--- config.mk ---
export PLATFORM = ihp-sg13g2
export DESIGN_NAME = sb_tx_arbiter_flat
export DESIGN_NICKNAME = d
export VERILOG_FILES = /design/src/rtl/sb_tx_arbiter_if.sv /design/src/rtl/sb_tx_arbiter.sv /design/src/flat_wrapper.sv
export SDC_FILE = /design/constraint.sdc
export NUM_CORES = 1
export LEC_CHECK = 0
export BUFFER_PORTS_ARGS = -buffer_cell sg13g2_buf_4
export CAP_MARGIN = 10
export CELL_PAD_IN_SITES_DETAIL_PLACEMENT = 1
export CELL_PAD_IN_SITES_GLOBAL_PLACEMENT = 1
export CORE_AREA = 20 20 492 495
export DETAILED_ROUTE_END_ITERATION = 12
export DIE_AREA = 0 0 512 515
export PLACE_DENSITY_LB_ADDON = 0.1
export SYNTH_ARGS = -nofsm -noshare
export SYNTH_HDL_FRONTEND = slang
export SYNTH_SLANG_ARGS = --single-unit
--- constraint.sdc ---
create_clock -name clk -period 1.8 [get_ports clk]
set_input_delay 0.18 -clock clk [delete_from_list [all_inputs] [get_ports clk]]
set_output_delay 0.18 -clock clk [all_outputs]
set_load 0.01 [all_outputs]
--- src/rtl/sb_tx_arbiter_if.sv ---
// sb_tx_arbiter_if: N requester TX streams plus the single shared output stream
interface sb_tx_arbiter_if #(parameter int N = 4, parameter int DW = 256);
  logic [N*DW-1:0] in_data;
  logic [N*32-1:0] in_dest;
  logic [N-1:0]    in_last;
  logic [N-1:0]    in_valid;
  logic [N-1:0]    in_ready;
  logic [DW-1:0]   out_data;
  logic [31:0]     out_dest;
  logic            out_last;
  logic            out_valid;
  logic            out_ready;
  modport master (
    output in_data, in_dest, in_last, in_valid, out_ready,
    input  in_ready, out_data, out_dest, out_last, out_valid
  );
  modport slave (
    input  in_data, in_dest, in_last, in_valid, out_ready,
    output in_ready, out_data, out_dest, out_last, out_valid
  );
endinterface

--- src/rtl/sb_tx_arbiter.sv ---
// sb_tx_arbiter: packet-granular round-robin arbiter feeding one registered TX stream
module sb_tx_arbiter #(
  parameter int N  = 4,
  parameter int DW = 256
) (
  input  logic          clk,
  input  logic          nreset,
  sb_tx_arbiter_if.slave bus,
  output logic [N-1:0]  grant,
  output logic [31:0]   pkt_count
);
  localparam int PW = $clog2(N);
  typedef enum logic {IDLE, LOCKED} state_t;
  state_t          state_q, state_d;
  logic [PW-1:0]   ptr_q, ptr_d, owner_q, owner_d, sel, cur;
  logic [N-1:0]    grant_q, grant_d;
  logic [31:0]     pkt_count_q, pkt_count_d;
  logic [DW-1:0]   out_data_q, out_data_d;
  logic [31:0]     out_dest_q, out_dest_d;
  logic            out_last_q, out_last_d, out_valid_q, out_valid_d;
  logic            found, adv, acc, cur_last;
  function automatic logic [PW-1:0] wrap(int j);
    return PW'(j >= N ? j - N : j);
  endfunction
  function automatic logic [PW-1:0] inc(logic [PW-1:0] x);
    return x == PW'(N - 1) ? '0 : x + 1'b1;
  endfunction
  // descending scan so the valid requester closest to ptr wins
  always_comb begin
    sel   = '0;
    found = 1'b0;
    for (int k = N - 1; k >= 0; k--) begin
      if (bus.in_valid[wrap(int'(ptr_q) + k)]) begin
        sel   = wrap(int'(ptr_q) + k);
        found = 1'b1;
      end
    end
  end
  always_comb begin
    adv          = ~out_valid_q | bus.out_ready;
    cur          = (state_q == LOCKED) ? owner_q : sel;
    acc          = adv & bus.in_valid[cur];
    cur_last     = bus.in_last[cur];
    bus.in_ready = (nreset & adv & ((state_q == LOCKED) | found)) ? N'(1) << cur : '0;
    state_d      = state_q;
    ptr_d        = ptr_q;
    owner_d      = owner_q;
    grant_d      = grant_q;
    pkt_count_d  = pkt_count_q + {31'd0, acc & cur_last};
    out_valid_d  = adv ? acc : out_valid_q;
    out_data_d   = acc ? bus.in_data[int'(cur)*DW +: DW] : out_data_q;
    out_dest_d   = acc ? bus.in_dest[int'(cur)*32 +: 32] : out_dest_q;
    out_last_d   = acc ? cur_last : out_last_q;
    if (acc && cur_last) begin
      state_d = IDLE;
      grant_d = '0;
      ptr_d   = inc(cur);
    end else if (acc && state_q == IDLE) begin
      state_d = LOCKED;
      grant_d = N'(1) << sel;
      owner_d = sel;
    end
  end
  always_ff @(posedge clk or negedge nreset) begin
    if (!nreset) begin
      state_q     <= IDLE;
      ptr_q       <= '0;
      owner_q     <= '0;
      grant_q     <= '0;
      pkt_count_q <= '0;
      out_valid_q <= 1'b0;
      out_data_q  <= '0;
      out_dest_q  <= '0;
      out_last_q  <= 1'b0;
    end else begin
      state_q     <= state_d;
      ptr_q       <= ptr_d;
      owner_q     <= owner_d;
      grant_q     <= grant_d;
      pkt_count_q <= pkt_count_d;
      out_valid_q <= out_valid_d;
      out_data_q  <= out_data_d;
      out_dest_q  <= out_dest_d;
      out_last_q  <= out_last_d;
    end
  end
  assign bus.out_valid = out_valid_q;
  assign bus.out_data  = out_data_q;
  assign bus.out_dest  = out_dest_q;
  assign bus.out_last  = out_last_q;
  assign grant         = grant_q;
  assign pkt_count     = pkt_count_q;
endmodule
--- src/flat_wrapper.sv ---
// flat-port wrapper written by rule: the top's interface ports become plain ports
module sb_tx_arbiter_flat 
#(
  parameter int N  = 4,
  parameter int DW = 256
)
  (clk, nreset, grant, pkt_count, bus_in_data, bus_in_dest, bus_in_last, bus_in_valid, bus_out_ready, bus_in_ready, bus_out_data, bus_out_dest, bus_out_last, bus_out_valid);
  sb_tx_arbiter_if #(.N(N), .DW(DW)) bus_i ();
  input  logic clk;
  input  logic nreset;
  output logic [N-1:0] grant;
  output logic [31:0] pkt_count;
  input wire logic [$bits(bus_i.in_data)-1:0] bus_in_data;
  input wire logic [$bits(bus_i.in_dest)-1:0] bus_in_dest;
  input wire logic [$bits(bus_i.in_last)-1:0] bus_in_last;
  input wire logic [$bits(bus_i.in_valid)-1:0] bus_in_valid;
  input wire logic [$bits(bus_i.out_ready)-1:0] bus_out_ready;
  output wire logic [$bits(bus_i.in_ready)-1:0] bus_in_ready;
  output wire logic [$bits(bus_i.out_data)-1:0] bus_out_data;
  output wire logic [$bits(bus_i.out_dest)-1:0] bus_out_dest;
  output wire logic [$bits(bus_i.out_last)-1:0] bus_out_last;
  output wire logic [$bits(bus_i.out_valid)-1:0] bus_out_valid;
  assign bus_i.in_data = bus_in_data;
  assign bus_i.in_dest = bus_in_dest;
  assign bus_i.in_last = bus_in_last;
  assign bus_i.in_valid = bus_in_valid;
  assign bus_i.out_ready = bus_out_ready;
  assign bus_in_ready = bus_i.in_ready;
  assign bus_out_data = bus_i.out_data;
  assign bus_out_dest = bus_i.out_dest;
  assign bus_out_last = bus_i.out_last;
  assign bus_out_valid = bus_i.out_valid;
  sb_tx_arbiter #(.N(N), .DW(DW)) u_core (.clk(clk), .nreset(nreset), .bus(bus_i), .grant(grant), .pkt_count(pkt_count));
endmodule
==> flow_metrics.tcl, run 1 <==
set metrics [dict create \
    slowest_delay_ns 0.19 \
    cts_buffer_depth 3 \
    num-fill-cells 14850 \
    clock_skew_ns 0.01065 \
    synth_cells 1216 \
    leakagePower_nw 10270 \
    seqCellArea_um2 16220 \
    cp_num_cells 14 \
    critical-path-top-delay-family "buffers and inverters" \
    clkLatencyLatePin_ns 0.31 \
    dpl.hpwl_um 187600 \
    routedLengthmetal2_um 105400 \
    cp_max_fo 7 \
    numCtsBuffers 51 \
    diodes 0 \
    multi_input_area_um2 18190 \
    synth_fp_nets 2379 \
    finalSetupViolCount 1 \
    drc 0 \
    synth_area_leaders "dfrbpq_1, mux4_1, mux2_1" \
    ant_nets 0 \
    antenna_found_initial 0 \
    reg2reg_slack_ns -0.005 \
    cp-endpoint "u_core.bus.out_data[215]" \
    areaGrowthSynthToFinish_pct 79.22 \
    drt_iter0_drc 865 \
    clkTransAtPathRegs_ns 0.03 \
    first_global_vias 21690 \
    via_per_inst 6.133 \
    final_common_cell "buf_4" \
    h-tree-depth 3 \
    grt_max_degree 9 \
    worst_slew_pin_slew_ns 0.4290 \
    die_x_um 512 \
    fin_area_um2 65820 \
    ir_worst_vdd_v 0.01592 \
    cp_cell_sequence "nor2b_2, a221oi_1, nand3_1, o21ai_1, buf_2, buf_8, buf_8, buf_16, buf_16, buf_16, buf_2, buf_8, mux4_1, mux2_1" \
    timing.rr.start "u_core.ptr_q[0]" \
    ys_ff_latch 331 \
    place_congestion 0.7169 \
    rsz0062_at_grt "yes" \
    wl_metal3_um 99990 \
    critPathKind "register to register" \
    hold_viol 0 \
    wl_um 207900 \
    vias 18510 \
    grt_pass1_wl_um 262700 \
    synth_top_area_share_pct 44.15 \
    netlist_area_um2 36730 \
    stdcell_count 3018 \
    start_kind "register" \
    fp-row-count 124 \
    fin_crit_ns 1.805 \
    die_h_um 515 \
    dp_cells 2875 \
    routed.top_layer "Metal5" \
    cts_tree "done" \
    r2r.worst_path.cells 14 \
    fmax_ghz 0.5541 \
    final_cell_mix "buf_4, dfrbpq_1, mux2_1" \
    synth_warnings 1 \
    drv_fanout 0 \
    cts_sinks 331 \
    initial_core_util_pct 16.61 \
    drv_slew 0 \
    powerDensity_nw_per_um2 852.0 \
    fin_nets 4175 \
    dieArea_um2 263700 \
    critPathBufInv 8 \
    grt_overflow_total 0 \
    synth.yosys.seq_area_share_pct 44.15 \
    r2r-end "u_core.bus.out_data[215]" \
    wl_per_cell_um 68.87 \
    fp.coreArea_um2 221200 \
    status "complete, but fails checks" \
    n_tap_cell 0 \
    port_buffers 1492 \
    groute.usage.overall_pct 9.840 \
    fin_ws_ns -0.004675 \
    synth.distinct_cells 37 \
    setup_tns_ns -0.004675 \
    syn_area_per_cell_um2 30.20 \
    violations "negative setup slack" \
    hold_class "primary input to register" \
    slowest_stage "dfrbpq_2" \
    place_area_um2 59940 \
    max_slew_margin_pct 82.89 \
    cts-root-buf "buf_16" \
    drive_gt1_share_pct 60.01 \
    worstPathRequired_ns 1.99 \
    critPathArrivalTime_ns 1.99 \
    firstDrtPassIters 4 \
    ios 1493 \
    yosysTopAreaCell "dfrbpq_1" \
    wl_metal4_um 2230 \
    holdPathStages 3 \
    cp-end-kind "register" \
    worstSetupStartpoint "u_core.ptr_q[0]" \
    cap_violations 0 \
    fin_crit_sh_pct 100.3 \
]
[metal layers]
metal / global-route usage (%) / vias to the layer above
Metal1: - / 9079
Metal2: 22.48 / 9267
Metal3: 17.17 / 156
Metal4: 0.1210 / 6
Metal5: 0.03313 / -
[worst reg2reg max path, stage by stage (launching register included)]
cell	delay [ns]
dfrbpq_2	0.19
nor2b_2	0.09
a221oi_1	0.17
nand3_1	0.15
o21ai_1	0.14
buf_2	0.12
buf_8	0.09
buf_8	0.08
buf_16	0.08
buf_16	0.07
buf_16	0.07
buf_2	0.08
buf_8	0.06
mux4_1	0.15
mux2_1	0.13
[power breakdown]
group | switching, mW | total [mW] | internal, mW
registers | 1.62 | 16.6 | 15.0
logic | 11.6 | 32.3 | 20.7
clock network | 2.58 | 7.20 | 4.61
total | 15.8 | 56.1 | 40.3
[sequential cells by signal, indices dropped and copies added (netlist names)]
name	count
u_core.state_q	1
u_core.ptr_q	2
u_core.pkt_count	32
u_core.bus.out_last	1
u_core.bus.out_valid	1
u_core.bus.out_dest	32
u_core.bus.out_data	256
u_core.owner_q	2
u_core.grant	4
[logic make-up after synthesis]
logic type             synth area share (%)
AO/OA/AOI/OAI                        0.7657
XOR/XNOR                              1.304
buffers and inverters                 6.472
flip-flops                            44.15
multiplexers                          44.36
AND/OR/NAND/NOR                       2.945
[worst min path at each step]
stage / from / end / slack [ns]
5_1_grt: bus_out_ready / u_core.bus.out_valid / 0.08
6_report: bus_out_ready / u_core.bus.out_valid / 0.15
4_1_cts: bus_out_ready / u_core.bus.out_valid / 0.05
3_5_place_dp: u_core.pkt_count[31] / u_core.pkt_count[31] / 0.29
3_3_place_gp: u_core.pkt_count[31] / u_core.pkt_count[31] / 0.28
2_1_floorplan: nreset / u_core.bus.out_data[0] / 0.28
[area by class of cell]
cell class / count / area share (%)
Timing Repair Buffer: 1872 / 43.70
Multi-Input combinational cell: 749 / 27.64
Sequential cell: 331 / 24.64
Clock buffer: 57 / 3.928
Inverter: 7 / 0.06065
Clock inverter: 2 / 0.02481
[what timing repair did]
item                                    4_1_cts  5_1_grt
setup buffers                                45       66
hold buffers                                  1        0
pin swaps                                    17       20
gates resized for setup                     110      153
endpoints found under the hold margin         1        0
endpoints found under the setup margin      111      333
[cells in the mapped netlist]
cell      instances
nand2b_2          1
and4_1            5
a21oi_1           3
o21ai_1          13
a221oi_1          5
mux2_1          291
a22oi_1           1
nor3_1            5
nand3b_1          6
or2_1             2
nor3_2            2
nand4_1          11
buf_8            59
buf_4            47
buf_16            2
and4_2            1
or3_1             1
nand2b_1          8
nor2_1            9
a21oi_2           1
and2_2            1
and3_2            1
nand3_1          19
dfrbpq_1        331
inv_1             7
nor4_1            1
mux4_1          289
and3_1            2
and2_1           10
xor2_1            1
xnor2_1          32
nand2_1          15
buf_2            12
a21o_1            3
buf_1             9
nor4_2            1
nor2b_1           9
[through the flow]
stage | worst slack (ns) | util, % | power [mW] | hold WS, ns
6_report | -0.004675 | 29.76 | 56.07 | 0.1537
5_1_grt | -0.2578 | 29.76 | 58.57 | 0.08426
4_1_cts | -0.1503 | 28.85 | 54.51 | 0.05466
3_5_place_dp | -0.2432 | 27.10 | 45.80 | 0.2881
3_3_place_gp | -0.08543 | 27.09 | 45.81 | 0.2840
2_1_floorplan | 0.2011 | - | 33.02 | 0.2770
(Power assumes the default switching activity.)
==> inputs of run 2 (changes only) <==
==> constraint.sdc (replaced) <==
create_clock -name clk -period 1.95 [get_ports clk]
set_input_delay 0.195 -clock clk [delete_from_list [all_inputs] [get_ports clk]]
set_output_delay 0.195 -clock clk [all_outputs]
set_load 0.01 [all_outputs]
==> flow_metrics.tcl, run 2 (same netlist as run 1, synthesis figures left out) <==
set metrics [dict create \
    status "complete, no violations" \
    place_congestion 0.7175 \
    ant_nets 0 \
    cts_buffer_depth 3 \
    h-tree-depth 3 \
    dp_cells 2842 \
    critPathKind "register to register" \
    hold_viol 0 \
    ios 1493 \
    diodes 0 \
    final_common_cell "buf_4" \
    reg2reg_slack_ns 0.11 \
    n_tap_cell 0 \
    hp-start "bus_in_valid[2]" \
    slowest_stage "or2_1" \
    grt_max_degree 9 \
    clkLatencyLatePin_ns 0.31 \
    drc 0 \
    rsz0062_at_grt "yes" \
    fp.coreArea_um2 221200 \
    wl_um 205500 \
    cts_sinks 331 \
    fin_crit_ns 1.836 \
    comb_power_share_pct 54.4 \
    drt_iter0_drc 660 \
    final_cell_mix "buf_4, dfrbpq_1, mux2_1" \
    power.share.clock_pct 13.8 \
    drv_fanout 0 \
    dieArea_um2 263700 \
    critical-path-top-delay-family "compound AO/OA/AOI/OAI gates" \
    start_kind "register" \
    groute.usage.overall_pct 9.715 \
    drive_gt1_share_pct 58.99 \
    worst_slew_pin_slew_ns 0.3560 \
    seqPwrFrac_pct 31.7 \
    leakagePower_nw 10390 \
    clock_skew_ns 0.01288 \
    die_h_um 515 \
    r2r-end "u_core.owner_q[0]" \
    fin_ws_ns 0.1142 \
    fmax_ghz 0.5447 \
    wl_metal3_um 99540 \
    max_slew_margin_pct 85.80 \
    grt_pass1_wl_um 259000 \
    via_per_inst 6.216 \
    p_sw_mw 14.02 \
    stdcell_count 2926 \
    clkTransAtPathRegs_ns 0.03 \
    numCtsBuffers 51 \
    fp-row-count 124 \
    final_util_pct 28.17 \
    finalSetupViolCount 0 \
    dpl.hpwl_um 185800 \
    holdPathEnd "u_core.grant[2]" \
    hold_class "primary input to register" \
    worstPathRequired_ns 2.14 \
    setup_tns_ns 0 \
    cts_tree "done" \
    powerDensity_nw_per_um2 772.1 \
    timing.rr.start "u_core.ptr_q[0]" \
    largest_reg_flops 256 \
    cap_violations 0 \
    first_global_vias 21310 \
    r2r.worst_path.cells 11 \
    cp_cell_sequence "nor2b_2, a221oi_1, nand3_1, buf_1, buf_1, buf_1, a221oi_1, buf_1, a22oi_1, or2_1, mux2_1" \
    drv_slew 0 \
    holdPathStages 3 \
    fin_crit_sh_pct 94.14 \
    routedLengthmetal2_um 104000 \
    fin_nets 4083 \
    switching_share_pct 29.14 \
    finalPower_mw 48.11 \
    antenna_found_initial 0 \
    pre_cts_slack_ns -0.1542 \
    cp-end-kind "register" \
    slowest_delay_ns 0.23 \
    wl_per_cell_um 70.22 \
    wl_metal4_um 1602 \
    num-fill-cells 15090 \
    cts-root-buf "buf_16" \
    areaGrowthSynthToFinish_pct 69.66 \
    cp_max_fo 6 \
    critPathArrivalTime_ns 2.02 \
    ir_worst_vdd_v 0.01300 \
    internal_power_mw 34.08 \
    critPathMostFrequentCell "buf_1" \
    grt_overflow_total 0 \
    vias 18190 \
    initial_core_util_pct 16.61 \
    firstDrtPassIters 4 \
    port_buffers 1492 \
    die_x_um 512 \
    critPathBufInv 4 \
]
-- run 2: changes by cell type in the layout (fill, tap and decap cells not counted) --
cell,change
nor3_2,-1
nor2_1,+1
or2_2,-1
or2_1,+1
buf_16,-55
nor2_2,-1
buf_4,+18
buf_1,-10
buf_2,+9
buf_8,-54
nor3_1,+1
-- run 2: tightest hold or removal path, stage by stage --
cell	delay, ns
buf_4	0.08
o21ai_1	0.06
o21ai_1	0.07
-- run 2: how the worst max path moves through the flow --
| stage | start | endpoint | slack, ns | cells past startpoint |
|---|---|---|---|---|
| after global placement | bus_in_valid[3] | u_core.bus.out_data[191] | -0.02 | 10 |
| after CTS | u_core.ptr_q[0] | bus_in_ready[1] | -0.0007 | 9 |
| final | u_core.ptr_q[0] | u_core.owner_q[0] | 0.11 | 11 |
| after floorplan | u_core.ptr_q[1] | u_core.bus.out_data[0] | 0.35 | 12 |
| after detailed placement | bus_in_valid[3] | u_core.bus.out_data[169] | -0.15 | 11 |
| after global routing | u_core.ptr_q[1] | bus_in_ready[1] | -0.09 | 9 |
-- run 2: what timing repair did --
action / in CTS / in global routing
resized for setup: 19 / 50
cloned: 0 / 0
pin swaps: 12 / 15
hold buffers: 1 / 0
setup endpoints to repair: 44 / 133
hold endpoints to repair: 1 / 0
setup buffers: 13 / 13
-- run 2: cell type report --
cell class	count	area, um2	area share, %
clock buffers	57	2586	4.150
multi-input cells	749	18180	29.18
clock inverters	2	16.33	0.02621
flip-flops and latches	331	16220	26.03
inverters	7	39.92	0.06407
repair buffers	1780	25270	40.55
-- run 2: per-layer routing --
layer   vias up  global-route usage, %  share of wire, %
Metal1     8883                      -                 -
Metal2     9144                  22.15                51
Metal3      156                  17.00                48
Metal4        4                0.08956              0.78
Metal5        -                0.04841              0.13
-- run 2: metrics by stage --
step	hold slack, ns	area (um2)
global placement	0.2820	59030
detailed placement	0.2814	59040
CTS	0.03569	61850
global route	0.04420	62310
floorplan	0.2854	36730
finish	0.1377	62310
-- run 2: power by group through the flow --
stage | Clock (mW) | Sequential [mW] | Combinational, mW
6_report | 6.66 | 15.3 | 26.2
5_1_grt | 7.07 | 15.6 | 27.7
4_1_cts | 6.79 | 15.3 | 26.3
3_5_place_dp | 0 | 15.4 | 26.0
3_3_place_gp | 0 | 15.4 | 26.0
2_1_floorplan | 0 | 15.3 | 15.1
==> inputs of run 3 (changes only) <==
--- a/config.mk
+++ b/config.mk
@@ -13,6 +13,7 @@
 export DETAILED_ROUTE_END_ITERATION = 12
 export DIE_AREA = 0 0 512 515
 export PLACE_DENSITY_LB_ADDON = 0.1
+export SETUP_SLACK_MARGIN = 0.4
 export SYNTH_ARGS = -nofsm -noshare
 export SYNTH_HDL_FRONTEND = slang
 export SYNTH_SLANG_ARGS = --single-unit
==> flow_metrics.tcl, run 3 (same netlist as run 1, synthesis figures left out) <==
set metrics [dict create \
    first_global_vias 21530 \
    drt_iter0_drc 860 \
    cp-end-kind "register" \
    wl_um 210400 \
    cp_num_cells 15 \
    r2r.worst_path.cells 15 \
    violations "negative setup slack" \
    diodes 0 \
    seqPwrFrac_pct 27.3 \
    dieArea_um2 263700 \
    cts_buffer_depth 3 \
    groute.usage.overall_pct 9.931 \
    port_buffers 1492 \
    die_x_um 512 \
    cts-root-buf "buf_16" \
    clkLatencyLatePin_ns 0.31 \
    status "complete, but fails checks" \
    numCtsBuffers 51 \
    drv_fanout 0 \
    internal_power_mw 40.89 \
    via_per_inst 6.117 \
    initial_core_util_pct 16.61 \
    hold_class "primary input to register" \
    cts_tree "done" \
    ir_worst_vdd_v 0.01264 \
    fin_nets 4227 \
    fin_crit_sh_pct 100.6 \
    p_sw_mw 15.33 \
    place_congestion 0.7079 \
    grt_max_degree 9 \
    worstPathRequired_ns 2.13 \
    critical-path-top-delay-family "buffers and inverters" \
    firstDrtPassIters 4 \
    h-tree-depth 3 \
    critPathArrivalTime_ns 2.15 \
    cp_max_fo 7 \
    hold_viol 0 \
    max_slew_margin_pct 88.60 \
    wl_metal3_um 97690 \
    slowest_delay_ns 0.21 \
    fmax_ghz 0.5097 \
    slowest_stage "a221oi_1" \
    hold_buffers 0 \
    antenna_found_initial 2 \
    grt_overflow_total 0 \
    largest_reg_flops 256 \
    cap_violations 0 \
    dpl.hpwl_um 186600 \
    power.share.clock_pct 12.0 \
    finalSetupViolCount 2 \
    fin_ws_ns -0.01181 \
    drv_slew 0 \
    start_kind "register" \
    worst_slew_pin_slew_ns 0.2859 \
    leakagePower_nw 10150 \
    critPathBufInv 8 \
    clkTransAtPathRegs_ns 0.03 \
    areaGrowthSynthToFinish_pct 89.61 \
    powerDensity_nw_per_um2 807.5 \
    fp.coreArea_um2 221200 \
    switching_share_pct 27.27 \
    routedLengthmetal2_um 110600 \
    critPathKind "register to register" \
    holdPathStages 3 \
    n_tap_cell 0 \
    ios 1493 \
    final_common_cell "buf_4" \
    drive_gt1_share_pct 61.09 \
    fp-row-count 124 \
    grt_pass1_wl_um 264800 \
    die_h_um 515 \
    drc 0 \
    ant_nets 0 \
    rsz0062_at_grt "yes" \
    final_util_pct 31.49 \
    cts_sinks 331 \
    cp_cell_sequence "nor2b_2, a221oi_1, buf_1, buf_1, buf_1, buf_2, buf_2, and4_1, a221oi_1, a221oi_1, buf_8, buf_2, buf_4, nand3b_1, o21ai_1" \
    fin_crit_ns 1.962 \
    vias 18770 \
    wl_metal4_um 2029 \
    wl_per_cell_um 68.55 \
    setup_tns_ns -0.02253 \
    comb_power_share_pct 60.7 \
    hold_ws_ns 0.1433 \
    final_cell_mix "buf_4, dfrbpq_1, mux2_1" \
    clock_skew_ns 0.01148 \
]
run 3: final cells by class:
class	count	area, um2
clock buffers	58	2631
multi-input cells	749	18190
flip-flops and latches	331	16220
fillers	14650	151500
repair buffers	1924	32550
inverters	7	38.10
run 3: routing by layer:
| metal | vias to the layer above | share of wire, % | global-route usage, % |
|---|---|---|---|
| Metal1 | 9190 | - | - |
| Metal4 | 6 | 0.96 | 0.06127 |
| Metal5 | - | 0.014 | 0 |
| Metal3 | 217 | 46 | 16.69 |
| Metal2 | 9360 | 53 | 23.59 |
run 3: final timing paths:
kind,startpoint,end,slack (ns)
max,u_core.ptr_q[0],u_core.grant[0],-0.01
min,bus_in_valid[1],u_core.grant[1],0.14
max reg2reg,u_core.ptr_q[0],u_core.grant[0],-0.01
min reg2reg,u_core.pkt_count[31],u_core.pkt_count[31],0.28
max in group asynchronous,nreset,u_core.bus.out_data[154],0.96
min in group asynchronous,nreset,u_core.bus.out_data[48],0.27
run 3: timing repair:
action                     CTS  global route
pin swaps                   20            17
setup endpoints to repair  334           335
setup buffers              104            54
gates resized for setup    365           155
run 3: worst reg2reg max path, stage by stage, from the launching register on:
cell      delay (ns)
dfrbpq_2        0.19
nor2b_2         0.09
a221oi_1        0.18
buf_1           0.12
buf_1           0.07
buf_1           0.06
buf_2           0.07
buf_2           0.08
and4_1          0.18
a221oi_1        0.07
a221oi_1        0.21
buf_8           0.15
buf_2           0.11
buf_4           0.11
nand3b_1        0.09
o21ai_1         0.07
run 3: power groups by stage:
stage	clock network, mW	logic [mW]	registers (mW)
4_1_cts	6.87	31.8	15.4
3_5_place_dp	0	26.2	15.5
3_3_place_gp	0	26.2	15.5
5_1_grt	7.17	35.7	15.7
2_1_floorplan	0	15.1	15.3
6_report	6.75	34.2	15.3
run 3: per-stage QoR:
stage	cell area (um2)	cells	total power [mW]	worst slack, ns
detailed placement	59450	2853	41.68	-0.3314
finish	69630	3069	56.23	-0.01181
floorplan	36730	1216	30.48	0.3606
CTS	67190	3015	54.15	0.05296
global placement	59420	2849	41.66	-0.08788
global route	69630	3069	58.52	-0.1719
